**src/rtl/jk_excite_counter.sv**
```systemverilog
// Modulo-N up/down counter that excites an external JK flip-flop bank from a shadow copy
// of its state, and flags any divergence between the bank feedback and that shadow.
module jk_excite_counter #(
    parameter int WIDTH   = 4,
    parameter int MODULUS = 10
) (
    input  logic             clk,
    input  logic             rst_n,
    input  logic             en,
    input  logic             up_dn,
    input  logic             load,
    input  logic [WIDTH-1:0] load_val,
    input  logic [WIDTH-1:0] fb_q,
    output logic [WIDTH-1:0] J,
    output logic [WIDTH-1:0] K,
    output logic [WIDTH-1:0] q,
    output logic             tc,
    output logic             wrap,
    output logic             err
);

    generate
        if (MODULUS < 2 || MODULUS > (1 << WIDTH)) begin : g_bad_modulus
            $error("jk_excite_counter: MODULUS must lie in 2..2**WIDTH");
        end
    endgenerate

    localparam logic [WIDTH:0]   MOD_EXT = (WIDTH+1)'(MODULUS);
    localparam logic [WIDTH-1:0] MAX_Q   = WIDTH'(MODULUS - 1);

    logic [WIDTH-1:0] q_q, q_d;
    logic             wrap_q, wrap_d;
    logic             err_q, err_d;
    logic [WIDTH-1:0] nxt;
    logic             wrap_step;

    // Load clamps out-of-range values to zero without flagging an error.
    always_comb begin
        nxt       = q_q;
        wrap_step = 1'b0;
        if (load) begin
            if ({1'b0, load_val} < MOD_EXT) begin
                nxt = load_val;
            end else begin
                nxt = '0;
            end
        end else if (en) begin
            if (up_dn) begin
                wrap_step = (q_q == MAX_Q);
                nxt       = wrap_step ? '0 : q_q + 1'b1;
            end else begin
                wrap_step = (q_q == '0);
                nxt       = wrap_step ? MAX_Q : q_q - 1'b1;
            end
        end
    end

    always_comb begin
        q_d    = nxt;
        wrap_d = wrap_step;
        err_d  = err_q | (fb_q != q_q);
        tc     = rst_n & wrap_step;
        // Reset drives K high on every bit so the bank clears on the same edge as the shadow.
        if (rst_n) begin
            J = ~q_q & nxt;
            K = q_q & ~nxt;
        end else begin
            J = '0;
            K = '1;
        end
    end

    always_ff @(posedge clk) begin
        if (!rst_n) begin
            q_q    <= '0;
            wrap_q <= 1'b0;
            err_q  <= 1'b0;
        end else begin
            q_q    <= q_d;
            wrap_q <= wrap_d;
            err_q  <= err_d;
        end
    end

    assign q    = q_q;
    assign wrap = wrap_q;
    assign err  = err_q;

endmodule
```
**config.mk**
```make
export PLATFORM = ihp-sg13g2
export DESIGN_NAME = jk_excite_counter
export DESIGN_NICKNAME = d
export VERILOG_FILES = /design/src/rtl/jk_excite_counter.sv
export SDC_FILE = /design/constraint.sdc
export NUM_CORES = 1
export LEC_CHECK = 0
export BUFFER_PORTS_ARGS = -buffer_cell sg13g2_buf_2
export CORE_AREA = 20 20 83 86
export DETAILED_ROUTE_END_ITERATION = 16
export DIE_AREA = 0 0 103 106
export PLACE_DENSITY = 0.65
export SLEW_MARGIN = 20
export SYNTH_ARGS = -nofsm -noshare
export SYNTH_HDL_FRONTEND = slang
export SYNTH_SLANG_ARGS = --single-unit
```
**constraint.sdc**
```tcl
create_clock -name clk -period 0.8 [get_ports clk]
set_input_delay 0 -clock clk [delete_from_list [all_inputs] [get_ports clk]]
set_output_delay 0 -clock clk [all_outputs]
set_load 0.1 [all_outputs]
```
**ihp-sg13g2_excerpts/config.mk**
```make
# Excerpt of ihp-sg13g2/config.mk
# A value set with ?= is a default, which the design's own settings replace.
export DONT_USE_CELLS += \
sg13g2_lgcp_1 \
sg13g2_sighold \
sg13g2_slgcp_1 \
sg13g2_dfrbp_2
export IO_PLACER_V ?= Metal2
export IO_PLACER_H ?= Metal3
export MIN_ROUTING_LAYER    ?= Metal2
export MAX_ROUTING_LAYER    ?= Metal5
```
**ihp-sg13g2_excerpts/tech.lef**
```lef
# Excerpt of ihp-sg13g2/lef/sg13g2_tech.lef
LAYER Metal2
  TYPE ROUTING ;
  DIRECTION VERTICAL ;
  PITCH 0.48 ;
  WIDTH 0.20 ;
END Metal2
LAYER Metal3
  TYPE ROUTING ;
  DIRECTION HORIZONTAL ;
  PITCH 0.42 ;
  WIDTH 0.20 ;
END Metal3
LAYER Metal4
  TYPE ROUTING ;
  DIRECTION VERTICAL ;
  PITCH 0.48 ;
  WIDTH 0.20 ;
END Metal4
LAYER Metal5
  TYPE ROUTING ;
  DIRECTION HORIZONTAL ;
  PITCH 0.42 ;
  WIDTH 0.20 ;
END Metal5
# Excerpt of ihp-sg13g2/lef/sg13g2_stdcell.lef
SITE CoreSite
  CLASS CORE ;
  SIZE 0.48 BY 3.78 ;
END CoreSite
```
**ihp-sg13g2_excerpts/setRC.tcl**
```tcl
# Excerpt of ihp-sg13g2/setRC.tcl
# kohm/um and pF/um, for estimates until the routed wires are extracted.
set_layer_rc -layer Metal2 -resistance 2.53519E-03 -capacitance 1.69121E-04
set_layer_rc -layer Metal3 -resistance 1.54329E-03 -capacitance 1.82832E-04
set_layer_rc -layer Metal4 -resistance 6.31424E-04 -capacitance 1.66454E-04
set_layer_rc -layer Metal5 -resistance 6.84051E-04 -capacitance 8.57431E-05
set_wire_rc -signal -resistance 2.07259E-03 -capacitance 1.73072E-04
set_wire_rc -clock -resistance 2.48603E-03 -capacitance 1.44812E-04
```
**ihp-sg13g2_excerpts/cells.lib**
```liberty
/* Excerpt of the cell library that the flow read, with its values unchanged. It holds, for a
   selection of cell families, the type with the most instances after synthesis (run 1). It also
   covers part of the worst setup path after layout (run 1). Delay tables are given for some arcs of
   that path. Of an arc's conditions, only those that set its delay on the path are kept. Everything
   else is left out. */
/* ihp-sg13g2/lib/sg13g2_stdcell_typ_1p20V_25C.lib */
library (sg13g2_stdcell_typ_1p20V_25C) {
  delay_model : table_lookup;
  capacitive_load_unit (1,pf);
  leakage_power_unit : "1pW";
  time_unit : "1ns";
  voltage_unit : "1V";
  input_threshold_pct_fall : 50;
  input_threshold_pct_rise : 50;
  nom_temperature : 25;
  nom_voltage : 1.2;
  output_threshold_pct_fall : 50;
  output_threshold_pct_rise : 50;
  slew_lower_threshold_pct_fall : 20;
  slew_lower_threshold_pct_rise : 20;
  slew_upper_threshold_pct_fall : 80;
  slew_upper_threshold_pct_rise : 80;
  operating_conditions (sg13g2_stdcell_typ_1p20V_25C) {
    process : 1;
    temperature : 25;
    voltage : 1.2;
  }
  lu_table_template (TIMING_DELAY_7x7ds1) {
    variable_1 : input_net_transition;
    variable_2 : total_output_net_capacitance;
  }
  cell (sg13g2_a21oi_1) {
    area : 9.072;
    cell_leakage_power : 114.477;
    pin (Y) {
      direction : "output";
      function : "!((A1*A2)+B1)";
    }
    pin (A1) {
      direction : "input";
      capacitance : 0.00301392;
      rise_capacitance : 0.00298592;
      fall_capacitance : 0.00304192;
    }
    pin (A2) {
      direction : "input";
      capacitance : 0.00304949;
      rise_capacitance : 0.00309582;
      fall_capacitance : 0.00300316;
    }
    pin (B1) {
      direction : "input";
      capacitance : 0.00287829;
      rise_capacitance : 0.0029488;
      fall_capacitance : 0.00280779;
    }
  }
  cell (sg13g2_a22oi_1) {
    area : 10.8486;
    pin (Y) {
      direction : "output";
      function : "!((A1*A2)+(B1*B2))";
      timing () {
        related_pin : "B2";
        timing_sense : negative_unate;
        timing_type : combinational;
        when : "(A1 * !A2)";
        cell_rise (TIMING_DELAY_7x7ds1) {
          index_1 ("0.0186, 0.0966, 0.174, 0.3294, 0.6408, 1.263, 2.5074");
          index_2 ("0.001, 0.0234, 0.039, 0.0648, 0.108, 0.18, 0.3");
          values ( \
            "0.0488768, 0.181292, 0.271338, 0.41983, 0.66821, 1.08206, 1.77091", \
            "0.0767183, 0.216653, 0.307048, 0.455959, 0.704842, 1.11851, 1.80894", \
            "0.0944001, 0.250369, 0.341671, 0.49049, 0.739276, 1.15394, 1.84245", \
            "0.118289, 0.310258, 0.410019, 0.563008, 0.81227, 1.22599, 1.91567", \
            "0.150558, 0.4019, 0.523683, 0.69707, 0.958837, 1.37604, 2.06512", \
            "0.191179, 0.527392, 0.684325, 0.902302, 1.20882, 1.66016, 2.35871", \
            "0.240286, 0.68933, 0.902984, 1.18863, 1.58235, 2.12844, 2.91052" \
          );
        }
      }
    }
    pin (A1) {
      direction : "input";
      capacitance : 0.00310361;
      rise_capacitance : 0.00308057;
      fall_capacitance : 0.00312665;
    }
    pin (A2) {
      direction : "input";
      capacitance : 0.00309569;
      rise_capacitance : 0.00314706;
      fall_capacitance : 0.00304433;
    }
    pin (B1) {
      direction : "input";
      capacitance : 0.00303787;
      rise_capacitance : 0.00317505;
      fall_capacitance : 0.0029007;
    }
    pin (B2) {
      direction : "input";
      capacitance : 0.00301539;
      rise_capacitance : 0.00307879;
      fall_capacitance : 0.002952;
    }
  }
  cell (sg13g2_buf_16) {
    area : 45.36;
    pin (X) {
      direction : "output";
      function : "A";
      timing () {
        related_pin : "A";
        timing_sense : positive_unate;
        timing_type : combinational;
        cell_rise (TIMING_DELAY_7x7ds1) {
          index_1 ("0.0186, 0.0966, 0.174, 0.3294, 0.6408, 1.263, 2.5074");
          index_2 ("0.001, 0.3744, 0.624, 1.0368, 1.728, 2.88, 4.8");
          values ( \
            "0.0559696, 0.129942, 0.174003, 0.246122, 0.366899, 0.567565, 0.901839", \
            "0.09361, 0.168776, 0.212744, 0.284899, 0.405533, 0.606663, 0.940961", \
            "0.118026, 0.195208, 0.238981, 0.311206, 0.431669, 0.632459, 0.966917", \
            "0.153532, 0.234971, 0.278392, 0.350112, 0.470125, 0.670778, 1.00496", \
            "0.20233, 0.294003, 0.336776, 0.408536, 0.527923, 0.72739, 1.06152", \
            "0.267844, 0.375442, 0.419163, 0.490642, 0.60992, 0.808407, 1.14129", \
            "0.357741, 0.487835, 0.534002, 0.609052, 0.728364, 0.926306, 1.25873" \
          );
        }
      }
    }
    pin (A) {
      direction : "input";
      capacitance : 0.0170499;
      rise_capacitance : 0.0173358;
      fall_capacitance : 0.016764;
    }
  }
  cell (sg13g2_dfrbpq_1) {
    area : 48.9888;
    cell_leakage_power : 510.516;
    pin (Q) {
      direction : "output";
      function : "IQ";
    }
    pin (CLK) {
      direction : "input";
      capacitance : 0.00276968;
      rise_capacitance : 0.00296935;
      fall_capacitance : 0.00253673;
    }
    pin (D) {
      direction : "input";
      capacitance : 0.00141962;
      rise_capacitance : 0.00140953;
      fall_capacitance : 0.00142972;
    }
    pin (RESET_B) {
      direction : "input";
      capacitance : 0.00508666;
      rise_capacitance : 0.00509659;
      fall_capacitance : 0.00507838;
    }
    ff (IQ,IQN) {
      clear : "RESET_B'";
      clocked_on : "CLK";
      next_state : "D";
    }
  }
  cell (sg13g2_nand2_1) {
    area : 7.2576;
    cell_leakage_power : 81.2456;
    pin (Y) {
      direction : "output";
      function : "!(A*B)";
    }
    pin (A) {
      direction : "input";
      capacitance : 0.00288593;
      rise_capacitance : 0.00292764;
      fall_capacitance : 0.00284422;
    }
    pin (B) {
      direction : "input";
      capacitance : 0.00297812;
      rise_capacitance : 0.00309603;
      fall_capacitance : 0.0028602;
    }
  }
  cell (sg13g2_nor2_1) {
    area : 7.2576;
    cell_leakage_power : 82.9235;
    pin (Y) {
      direction : "output";
      function : "!(A+B)";
    }
    pin (A) {
      direction : "input";
      capacitance : 0.00304068;
      rise_capacitance : 0.00301218;
      fall_capacitance : 0.00306918;
    }
    pin (B) {
      direction : "input";
      capacitance : 0.00291906;
      rise_capacitance : 0.00299277;
      fall_capacitance : 0.00284534;
    }
  }
  cell (sg13g2_o21ai_1) {
    area : 9.072;
    cell_leakage_power : 126.64;
    pin (Y) {
      direction : "output";
      function : "!((A1+A2)*B1)";
    }
    pin (A1) {
      direction : "input";
      capacitance : 0.00337155;
      rise_capacitance : 0.00346418;
      fall_capacitance : 0.00327892;
    }
    pin (A2) {
      direction : "input";
      capacitance : 0.0033406;
      rise_capacitance : 0.00352754;
      fall_capacitance : 0.00315366;
    }
    pin (B1) {
      direction : "input";
      capacitance : 0.00320963;
      rise_capacitance : 0.00329962;
      fall_capacitance : 0.00311964;
    }
  }
}
```
-- Cells and area after synthesis (run 1), for the excerpt's cell types
- instances and area (library cell ; number ; total area (sq um)):
    nor2_1 ; 14 ; 101.6
    a21oi_1 ; 11 ; 99.8
    o21ai_1 ; 11 ; 99.8
    nand2_1 ; 8 ; 58.1
    dfrbpq_1 ; 6 ; 293.9
    a22oi_1 ; 5 ; 54.2
    buf_16 ; 1 ; 45.4
    types not in the excerpt (26) ; 44 ; 513.5
    all cells ; 100 ; 1266.3

-- Cell delays on the worst setup path of the routed design (run 1)
With extracted wires. A load is pins plus wire; the timer also models wire resistance, so a delay can differ from the table's value at that load.
- kind: flip-flop to output port
- launch clock arrival: 0.1474 ns
- arc by arc (library cell ; timing arc ; edges ; wire delay to the input (ns) ; slew at the input (ns) ; output load (pF) ; cell delay (ns) ; output arrival (ns)):
    dfrbpq_2 ; CLK to Q ; rise to fall ; 0.0000 ; 0.0459 ; 0.0347 ; 0.2254 ; 0.3729
    buf_1 ; A to X ; fall to fall ; 0.0002 ; 0.0657 ; 0.0071 ; 0.0878 ; 0.4609
    nand2b_1 ; B to Y ; fall to rise ; 0.0001 ; 0.0323 ; 0.0066 ; 0.0475 ; 0.5084
    a21oi_1 ; A2 to Y ; rise to fall ; 0.0001 ; 0.0419 ; 0.0039 ; 0.0650 ; 0.5735
    or4_1 ; B to X ; fall to fall ; 0.0000 ; 0.0480 ; 0.0144 ; 0.2433 ; 0.8168
    a22oi_1 ; B2 to Y ; fall to rise ; 0.0002 ; 0.0787 ; 0.0183 ; 0.1772 ; 0.9942
    buf_16 ; A to X ; rise to rise ; 0.0002 ; 0.1862 ; 0.1047 ; 0.1415 ; 1.1359
- arrival time: 1.1379 ns
- required time: 0.8000 ns
- setup slack: -0.3379 ns

==> results of run 1 <==
[layer usage]
metal,track usage,routed length [um],part of all wire,vias up
Metal5,0,0,0,-
Metal4,0.005517,196,0.049,0
Metal3,0.07373,1775,0.44,38
Metal2,0.1315,2069,0.51,443
Metal1,-,-,-,486
[worst max-delay path, cell delays in order, from the launching register on]
cell and delay, ns:
dfrbpq_2 0.23, buf_1 0.09, nand2b_1 0.05, a21oi_1 0.06, or4_1 0.24, a22oi_1 0.18
buf_16 0.14
[metrics by stage]
step / area [um^2] / utilization
after floorplan: 1350 / -
after global placement: 2052 / 0.5438
after detailed placement: 2052 / 0.5438
after CTS: 2188 / 0.5798
after global routing: 2315 / 0.6135
final: 2315 / 0.6135
[registers in the layout, summed over array words and instances, names as in the netlist]
signal,cells
wrap,1
err,1
q,4
[cells by family (layout without fill, tap and decap cells)]
logic type / count (synthesis) / after routing
AOI/OAI and AO/OA: 33 / 33
other: 1 / 6
xor gates and xnor gates: 5 / 5
and+or+nand+nor: 42 / 42
DFF: 6 / 6
buffers and inverters: 13 / 78
[layout make-up]
cell class,count,area share
clock buffers,3,0.01176
inverters,7,0.02508
multi-input cells,80,0.3715
flip-flops and latches,6,0.1301
tie cells,6,0.01881
repair buffers,68,0.4428
[power groups by stage]
stage / clock, mW / sequential [mW] / combinational, mW
floorplan: 0 / 0.505 / 0.282
global placement: 0 / 0.449 / 0.547
detailed placement: 0 / 0.449 / 0.558
CTS: 0.145 / 0.444 / 0.590
global route: 0.162 / 0.449 / 0.667
finish: 0.146 / 0.448 / 0.634
[cell usage after synthesis (2+ instances only)]
cell      count
xor2_1        4
buf_4         2
a21oi_1      11
nor2_1       14
a21oi_2       2
a22oi_1       5
nand2_1       8
a221oi_1      2
buf_8         2
a21o_1        2
o21ai_1      11
and2_1        2
dfrbpq_1      6
inv_1         5
nand2b_1      4
nor4_1        3
[how the worst min path moves through the flow]
stage | from | depth (start not counted) | endpoint | slack (ns)
after floorplan | load_val[1] | 2 | q[1] | 0.13
after global placement | load_val[1] | 3 | q[1] | 0.24
after detailed placement | load_val[1] | 3 | q[1] | 0.24
after CTS | load_val[1] | 3 | q[1] | 0.09
after global routing | load_val[1] | 3 | q[1] | 0.1
final | load_val[1] | 3 | q[1] | 0.09
[timing repair]
item	4_1_cts	5_1_grt
endpoints found under the setup margin	13	17
resized for setup	12	18
hold buffers	0	0
setup buffers	6	4
pin swaps	3	6
==> metrics.txt, run 1 <==
Die Span Y roughly 110 um; post-synthesis mux area share 0; H-Tree Depth 1; Die ar. roughly 11000 um^2; main combinational cell family by area after synthesis simple AND/OR/NAND/NOR gates; Clock power frac 0.119; TAP cells 0; Layout Nets between 150 and 200; most frequent cells in the layout 26 x buf_2, 24 x buf_1, 11 x o21ai_1; end of the critical path K[2]; RSZ-0062 raised after global routing yes; Setup CP Type reg -> out; number of max-fanout violations in the final report 0; Seq/Total Area, Yosys 0.2321; Least-Margin Pin Slew 0.2169 ns; DR iter-0 viols 60; Internal Pwr Total between 0.7 and 0.8 mW; skew final about 0.0074 ns; total track usage 0.05028; final worst path period need between 1 and 1.5 ns; Clock Tree Buf Depth 2; Tot Pwr 1.227 mW; multi-input logic area between 800 and 900 um^2; fin cells 170; CTS buffer count 3; Logic pwr share 0.516; Port-buffer cells 27; period utilisation layout 1.422; initial core utilization 0.3356; Min-Delay Path Class in -> reg; ANT cells 0; row count 16; Routed Antenna Nets 0; via count of the first global-routing pass 950; switching share of power 0.3588; xor-xnor portion of the synthesized cell area 0.05732; max-slew violations 0; Netlist Area Pre-Place 1266 um^2; fraction of the mapped netlist area in compound gates 0.2664; Gate Count Post-Synth 100; yosys warns 1; Area Growth Syn to Fin 82.81%; Residual DRC 0; routability congestion estimate from global placement between 0.5 and 0.6; Setup TNS -2.374 ns; drt via density 5.688; power per cell area between 500 and 600 nW/um^2; CTS tree built; area leader, netlist dfrbpq_1; status complete, but fails checks; Fmax achieved approximately 880 MHz; Ports 28; Via Count between 900 and 1k; Max-slew headroom 0.9135; failing checks negative setup slack; placed cells 160; commonest non-fill, non-tap cell in the layout buf_2; first-pass GRT wire length 6.033 mm; R2R Path End q[2]; Hold Slack 0.09006 ns; Setup Slack @ Placement -0.1259 ns; fillers roughly 200; CP Launch Point q[2]; final worst slack -0.3379 ns; #FFs+latches synth 6; Crit. End Element primary output; Reg area 301.2 um^2; wire per inst 23.77 um; Worst-path clk slew roughly 0.050 ns; CP Data Arrival Time about 1.1 ns; ys flop type dfrbpq_1; Yosys cell types 33; layout cell share with drive strength beyond 1 0.4294; GRT Residual Overflow 0; share of the synthesized area in the top cell type 0.2321; Post-Syn Area per Cell about 13 um^2; Critical Path Fanout Max 6; worst skew pair latency approximately 0.15 ns; initial antenna violation count 0; R2R cell count 7; Worst EP required ~0.80 ns; VDD IR max between 2000 and 2500 uV; Max Cap Viol 0; net switching power between 0.4 and 0.5 mW; leakage 116.3 nW; root buffer cell buf_2; area of the core approximately 3800 um^2; R2R Setup Slk -0.17 ns; Worst Setup Start Kind flop; Simple-Gate Fraction of Synth Area 0.2995; WL final between 4 and 5 mm; largest net degree at the start of global routing 9; Flop pwr share 0.365; Die Wd a little over 100 um; final hold violations 0; reg2reg start q[2]; DR pass1 iterations 4; HPWL after detailed placement around 3.1 mm; Synth area leaders dfrbpq_1 23%, nor2_1 8.0%, a21oi_1 7.9%, o21ai_1 7.9%, nand2_1 4.6%; endpoints failing setup 13; clock net sink count 6
Power figures use the tool's default switching activity.
==> run 2, diff against run 1 <==
- SKIP_CTS_REPAIR_TIMING: unset -> 1
==> run 2 against run 1 <==
Register-to-register slack about the same. Combinational power fell by 4.3%. The flow still finishes with violations (negative setup slack). Via count down 4.0%. Sequential share of layout area up 0.42 points. Critical path depth decreased by 1. First-iteration DRC count grew 3.3%. Largest cell class unchanged.
==> metrics.txt, run 2 (synthesis results as in run 1) <==
DR iter-0 viols 62 (was 60); CTS buffer count 3 (unchanged); total track usage 0.04711 (was 0.05028); DR pass1 iterations 4 (unchanged); Max-slew headroom 0.9136 (was 0.9135); wire per inst 23.06 um (was 23.77 um); largest net degree at the start of global routing 9 (unchanged); Setup CP Type reg -> out (unchanged); Crit. End Element primary output (unchanged); H-Tree Depth 1 (unchanged); Worst EP required 0.80 ns (about the same); failing checks negative setup slack (unchanged); period utilisation layout 1.442 (was 1.422); Max Cap Viol 0 (unchanged); initial antenna violation count 0 (unchanged); skew final 0.005396 ns (was 0.007369 ns); Largest register FFs 4 (unchanged); R2R Setup Slk -0.18 ns (was -0.17 ns); most frequent cells in the layout 26 x buf_1, 25 x buf_2, 11 x o21ai_1 (was 26 x buf_2, 24 x buf_1, 11 x o21ai_1); Critical Path Fanout Max 8 (was 6); initial core utilization 0.3356 (unchanged); Worst Setup Start Kind flop (unchanged); Tot Pwr 1.197 mW (was 1.227 mW); final worst path period need 1.153 ns (was 1.138 ns); Reg area 301.2 um^2 (unchanged); leakage 118.8 nW (was 116.3 nW); ANT cells 0 (unchanged); fillers 210 (was 202); routability congestion estimate from global placement 0.5538 (unchanged); first-pass GRT wire length 5.716 mm (was 6.033 mm); root buffer cell buf_2 (unchanged); Die ar. 10920 um^2 (unchanged); CP Data Arrival Time 1.15 ns (was 1.14 ns); Setup Slack @ Placement -0.1259 ns (unchanged); Ports 28 (unchanged); Min-Delay Path Class in -> reg (unchanged); WL final 3.874 mm (was 4.041 mm); layout cell share with drive strength beyond 1 0.4048 (was 0.4294); Port-buffer cells 27 (unchanged); max-slew violations 0 (unchanged); number of max-fanout violations in the final report 0 (unchanged); Residual DRC 0 (unchanged); HPWL after detailed placement 3.120 mm (unchanged); Via Count 928 (was 967); area of the core 3774 um^2 (unchanged); Die Wd 103 um (unchanged); status complete, but fails checks (unchanged); endpoints failing setup 12 (was 13); Worst-path clk slew 0.04 ns (was 0.05 ns); post-layout util 0.5942 (was 0.6135); Die Span Y 106 um (unchanged); RSZ-0062 raised after global routing yes (unchanged); Fmax achieved 867.0 MHz (was 878.8 MHz); Least-Margin Pin Slew 0.2167 ns (was 0.2169 ns); Layout Nets 183 (was 185); multi-input logic area 852.8 um^2 (was 860.0 um^2); GRT Residual Overflow 0 (unchanged); VDD IR max 2899 uV (was 2478 uV); Routed Antenna Nets 0 (unchanged); power per cell area 533.7 nW/um^2 (was 529.9 nW/um^2); final hold violations 0 (unchanged); commonest non-fill, non-tap cell in the layout buf_1 (was buf_2); clock net sink count 6 (unchanged); final worst slack -0.3533 ns (was -0.3379 ns); via count of the first global-routing pass 910 (was 950); drt via density 5.524 (was 5.688); Area Growth Syn to Fin 77.08% (was 82.81%); TAP cells 0 (unchanged); row count 16 (unchanged); CTS tree built (unchanged); worst skew pair latency 0.14 ns (was 0.15 ns); Clock Tree Buf Depth 2 (unchanged)
-- run 2: metrics by stage --
stage	setup TNS [ns]	area (um^2)	hold slack, ns	std cells
2_1_floorplan	-4.883	1350	0.1302	105
3_3_place_gp	-0.6304	2052	0.2428	160
3_5_place_dp	-0.8999	2052	0.2438	160
4_1_cts	-2.270	2079	0.09095	163
5_1_grt	-3.095	2243	0.09483	168
6_report	-2.188	2243	0.1007	168
-- run 2: routing by layer --
layer	vias to the layer above	GRT usage	wire, um
Metal1	482	-	-
Metal2	413	0.1246	1975
Metal3	33	0.07077	1689
Metal4	0	0.001379	210
Metal5	-	0	0
-- run 2: critical path: stages (launching register included) --
cell,delay [ns]
dfrbpq_2,0.23
o21ai_1,0.15
a21oi_2,0.05
or4_1,0.24
a22oi_1,0.19
buf_16,0.14
-- run 2: worst paths after layout --
kind,startpoint,end,cells after the start
worst min-delay path,load_val[1],q[1],3
worst min register to register,err,err,2
worst max register to register,q[1],q[2],6
worst max-delay path,q[1],K[2],5
-- run 2: report_power, final --
| part | internal (mW) | total [mW] | switching [mW] |
|---|---|---|---|
| logic | 0.265 | 0.607 | 0.342 |
| registers | 0.429 | 0.447 | 0.0182 |
| clock network | 0.0736 | 0.142 | 0.0684 |
-- run 2: area by class of cell --
type                            instances  area share
Timing Repair Buffer                   66      0.4280
Multi-Input combinational cell         80      0.3803
Sequential cell                         6      0.1343
Inverter                                7     0.02589
Tie cell                                6     0.01942
Clock buffer                            3     0.01214
==> run 3, diff against run 2 <==
- SKIP_LAST_GASP: unset -> 1
==> run 3 against run 2 <==
Via count is 1.6% higher. Die area stayed put. The run still ends with negative setup slack unresolved. Critical path depth stayed put. Highest routed layer unchanged.
==> metrics.txt, run 3 (synthesis results as in run 1) <==
ANT cells 0 (unchanged); R2R Setup Slk -0.18 ns (about the same); Die ar. 10920 um^2 (unchanged); via count of the first global-routing pass 910 (unchanged); Clock power frac 0.120 (was 0.119); net switching power 0.4252 mW (was 0.4287 mW); Layout Nets 183 (unchanged); GRT Residual Overflow 0 (unchanged); HPWL after detailed placement 3.120 mm (unchanged); CTS tree built (unchanged); Die Span Y 106 um (unchanged); leakage 120.0 nW (was 118.8 nW); R2R Path End q[2] (unchanged); final worst path period need 1.153 ns (about the same); DR pass1 iterations 4 (unchanged); Min-Delay Path Class in -> reg (unchanged); Fmax achieved 867.3 MHz (was 867.0 MHz); Setup CP Type reg -> out (unchanged); most frequent cells in the layout 26 x buf_2, 26 x buf_1, 11 x o21ai_1 (was 26 x buf_1, 25 x buf_2, 11 x o21ai_1); Max-slew headroom 0.9142 (was 0.9136); CTS buffer count 3 (unchanged); Metal4 WL post-DR 282 um (was 210 um); Hold Slack 0.1007 ns (about the same); Die Wd 103 um (unchanged); WHS Endpoint q[1] (unchanged); number of max-fanout violations in the final report 0 (unchanged); Flop pwr share 0.376 (was 0.374); Residual DRC 0 (unchanged); layout cell share with drive strength beyond 1 0.3929 (was 0.4048); Routed Antenna Nets 0 (unchanged); Crit. End Element primary output (unchanged); Critical Path Fanout Max 8 (unchanged); Clock Tree Buf Depth 2 (unchanged); Port-buffer cells 27 (unchanged); final worst slack -0.3531 ns (was -0.3533 ns); largest net degree at the start of global routing 9 (unchanged); clock net sink count 6 (unchanged); H-Tree Depth 1 (unchanged); initial antenna violation count 0 (unchanged); Max Cap Viol 0 (unchanged); power per cell area 535.2 nW/um^2 (was 533.7 nW/um^2); VDD IR max 2935 uV (was 2899 uV); Internal Pwr Total 0.7624 mW (was 0.7681 mW); status complete, but fails checks (unchanged); period utilisation layout 1.441 (was 1.442); WL Metal2 1.847 mm (was 1.975 mm); hold depth 3 (unchanged); max-slew violations 0 (unchanged); worst skew pair latency 0.14 ns (about the same); row count 16 (unchanged); reg2reg start q[1] (unchanged); area of the core 3774 um^2 (unchanged); WL final 3.814 mm (was 3.874 mm); final hold violations 0 (unchanged); Logic pwr share 0.505 (was 0.507); RSZ-0062 raised after global routing yes (unchanged); failing checks negative setup slack (unchanged); CP Data Arrival Time 1.15 ns (about the same); first-pass GRT wire length 5.716 mm (unchanged); routability congestion estimate from global placement 0.5538 (unchanged); DR iter-0 viols 41 (was 62); endpoints failing setup 11 (was 12); Area Growth Syn to Fin 75.21% (was 77.08%); Worst Setup Start Kind flop (unchanged); Largest register FFs 4 (unchanged); skew final 0.004556 ns (was 0.005396 ns); R2R cell count 6 (unchanged); total track usage 0.04711 (unchanged); wire per inst 22.70 um (was 23.06 um); Ports 28 (unchanged); Hold Path Origin load_val[1] (unchanged); Least-Margin Pin Slew 0.2151 ns (was 0.2167 ns); Worst EP required 0.80 ns (about the same); Via Count 943 (was 928); root buffer cell buf_2 (unchanged); switching share of power 0.3580 (was 0.3582); routed wl Metal3 1.684 mm (was 1.689 mm); TAP cells 0 (unchanged); drt via density 5.613 (was 5.524); Setup TNS -2.178 ns (was -2.188 ns); Worst-path clk slew 0.04 ns (about the same); Tot Pwr 1.188 mW (was 1.197 mW); initial core utilization 0.3356 (unchanged)
## run 3: cell count changes in the layout (fill, tap and decap cells not counted)
cell | before | now
a21oi_1 | 7 | 8
a21oi_2 | 6 | 5
buf_2 | 25 | 26
buf_8 | 7 | 6
nand2_1 | 7 | 8
nand2_2 | 1 | 0
## run 3: metal layers
metal | track usage | share of wire | up-vias
Metal1 | - | - | 481
Metal2 | 0.1246 | 0.48 | 420
Metal3 | 0.07077 | 0.44 | 42
Metal4 | 0.001379 | 0.074 | 0
Metal5 | 0 | 0 | -
## run 3: worst max path at each step
stage	from	cells past startpoint	slack (ns)	to
2_1_floorplan	q[1]	5	-0.90	J[3]
3_3_place_gp	q[1]	5	-0.13	K[2]
3_5_place_dp	q[1]	5	-0.13	K[2]
4_1_cts	q[1]	5	-0.30	K[2]
5_1_grt	q[1]	5	-0.44	K[2]
6_report	q[1]	5	-0.35	K[2]
## run 3: power by group through the flow
| stage | sequential [mW] | clock (mW) | combinational, mW |
|---|---|---|---|
| 2_1_floorplan | 0.505 | 0 | 0.282 |
| 3_3_place_gp | 0.449 | 0 | 0.547 |
| 3_5_place_dp | 0.449 | 0 | 0.558 |
| 4_1_cts | 0.444 | 0.145 | 0.559 |
| 5_1_grt | 0.447 | 0.160 | 0.633 |
| 6_report | 0.446 | 0.142 | 0.599 |
## run 3: metrics by stage
stage               worst slack, ns  instances  cell area [um^2]  utilization
finish                      -0.3531        168              2219       0.5880
global route                -0.4357        168              2219       0.5880
CTS                         -0.2959        163              2079       0.5510
detailed placement          -0.1259        160              2052       0.5438
global placement            -0.1266        160              2052       0.5438
floorplan                   -0.8971        105              1350            -
## run 3: layout make-up
type | instances | area, um^2
Fill cell | 210 | 1555
Timing Repair Buffer | 66 | 945.3
Multi-Input combinational cell | 80 | 843.7
Sequential cell | 6 | 301.2
Inverter | 7 | 58.06
Tie cell | 6 | 43.55
Clock buffer | 3 | 27.22
## run 3: critical path: stages, from the launching register on
cell and delay (ns):
dfrbpq_2 0.24, o21ai_1 0.15, a21oi_2 0.05, or4_1 0.24
a22oi_1 0.18, buf_16 0.14
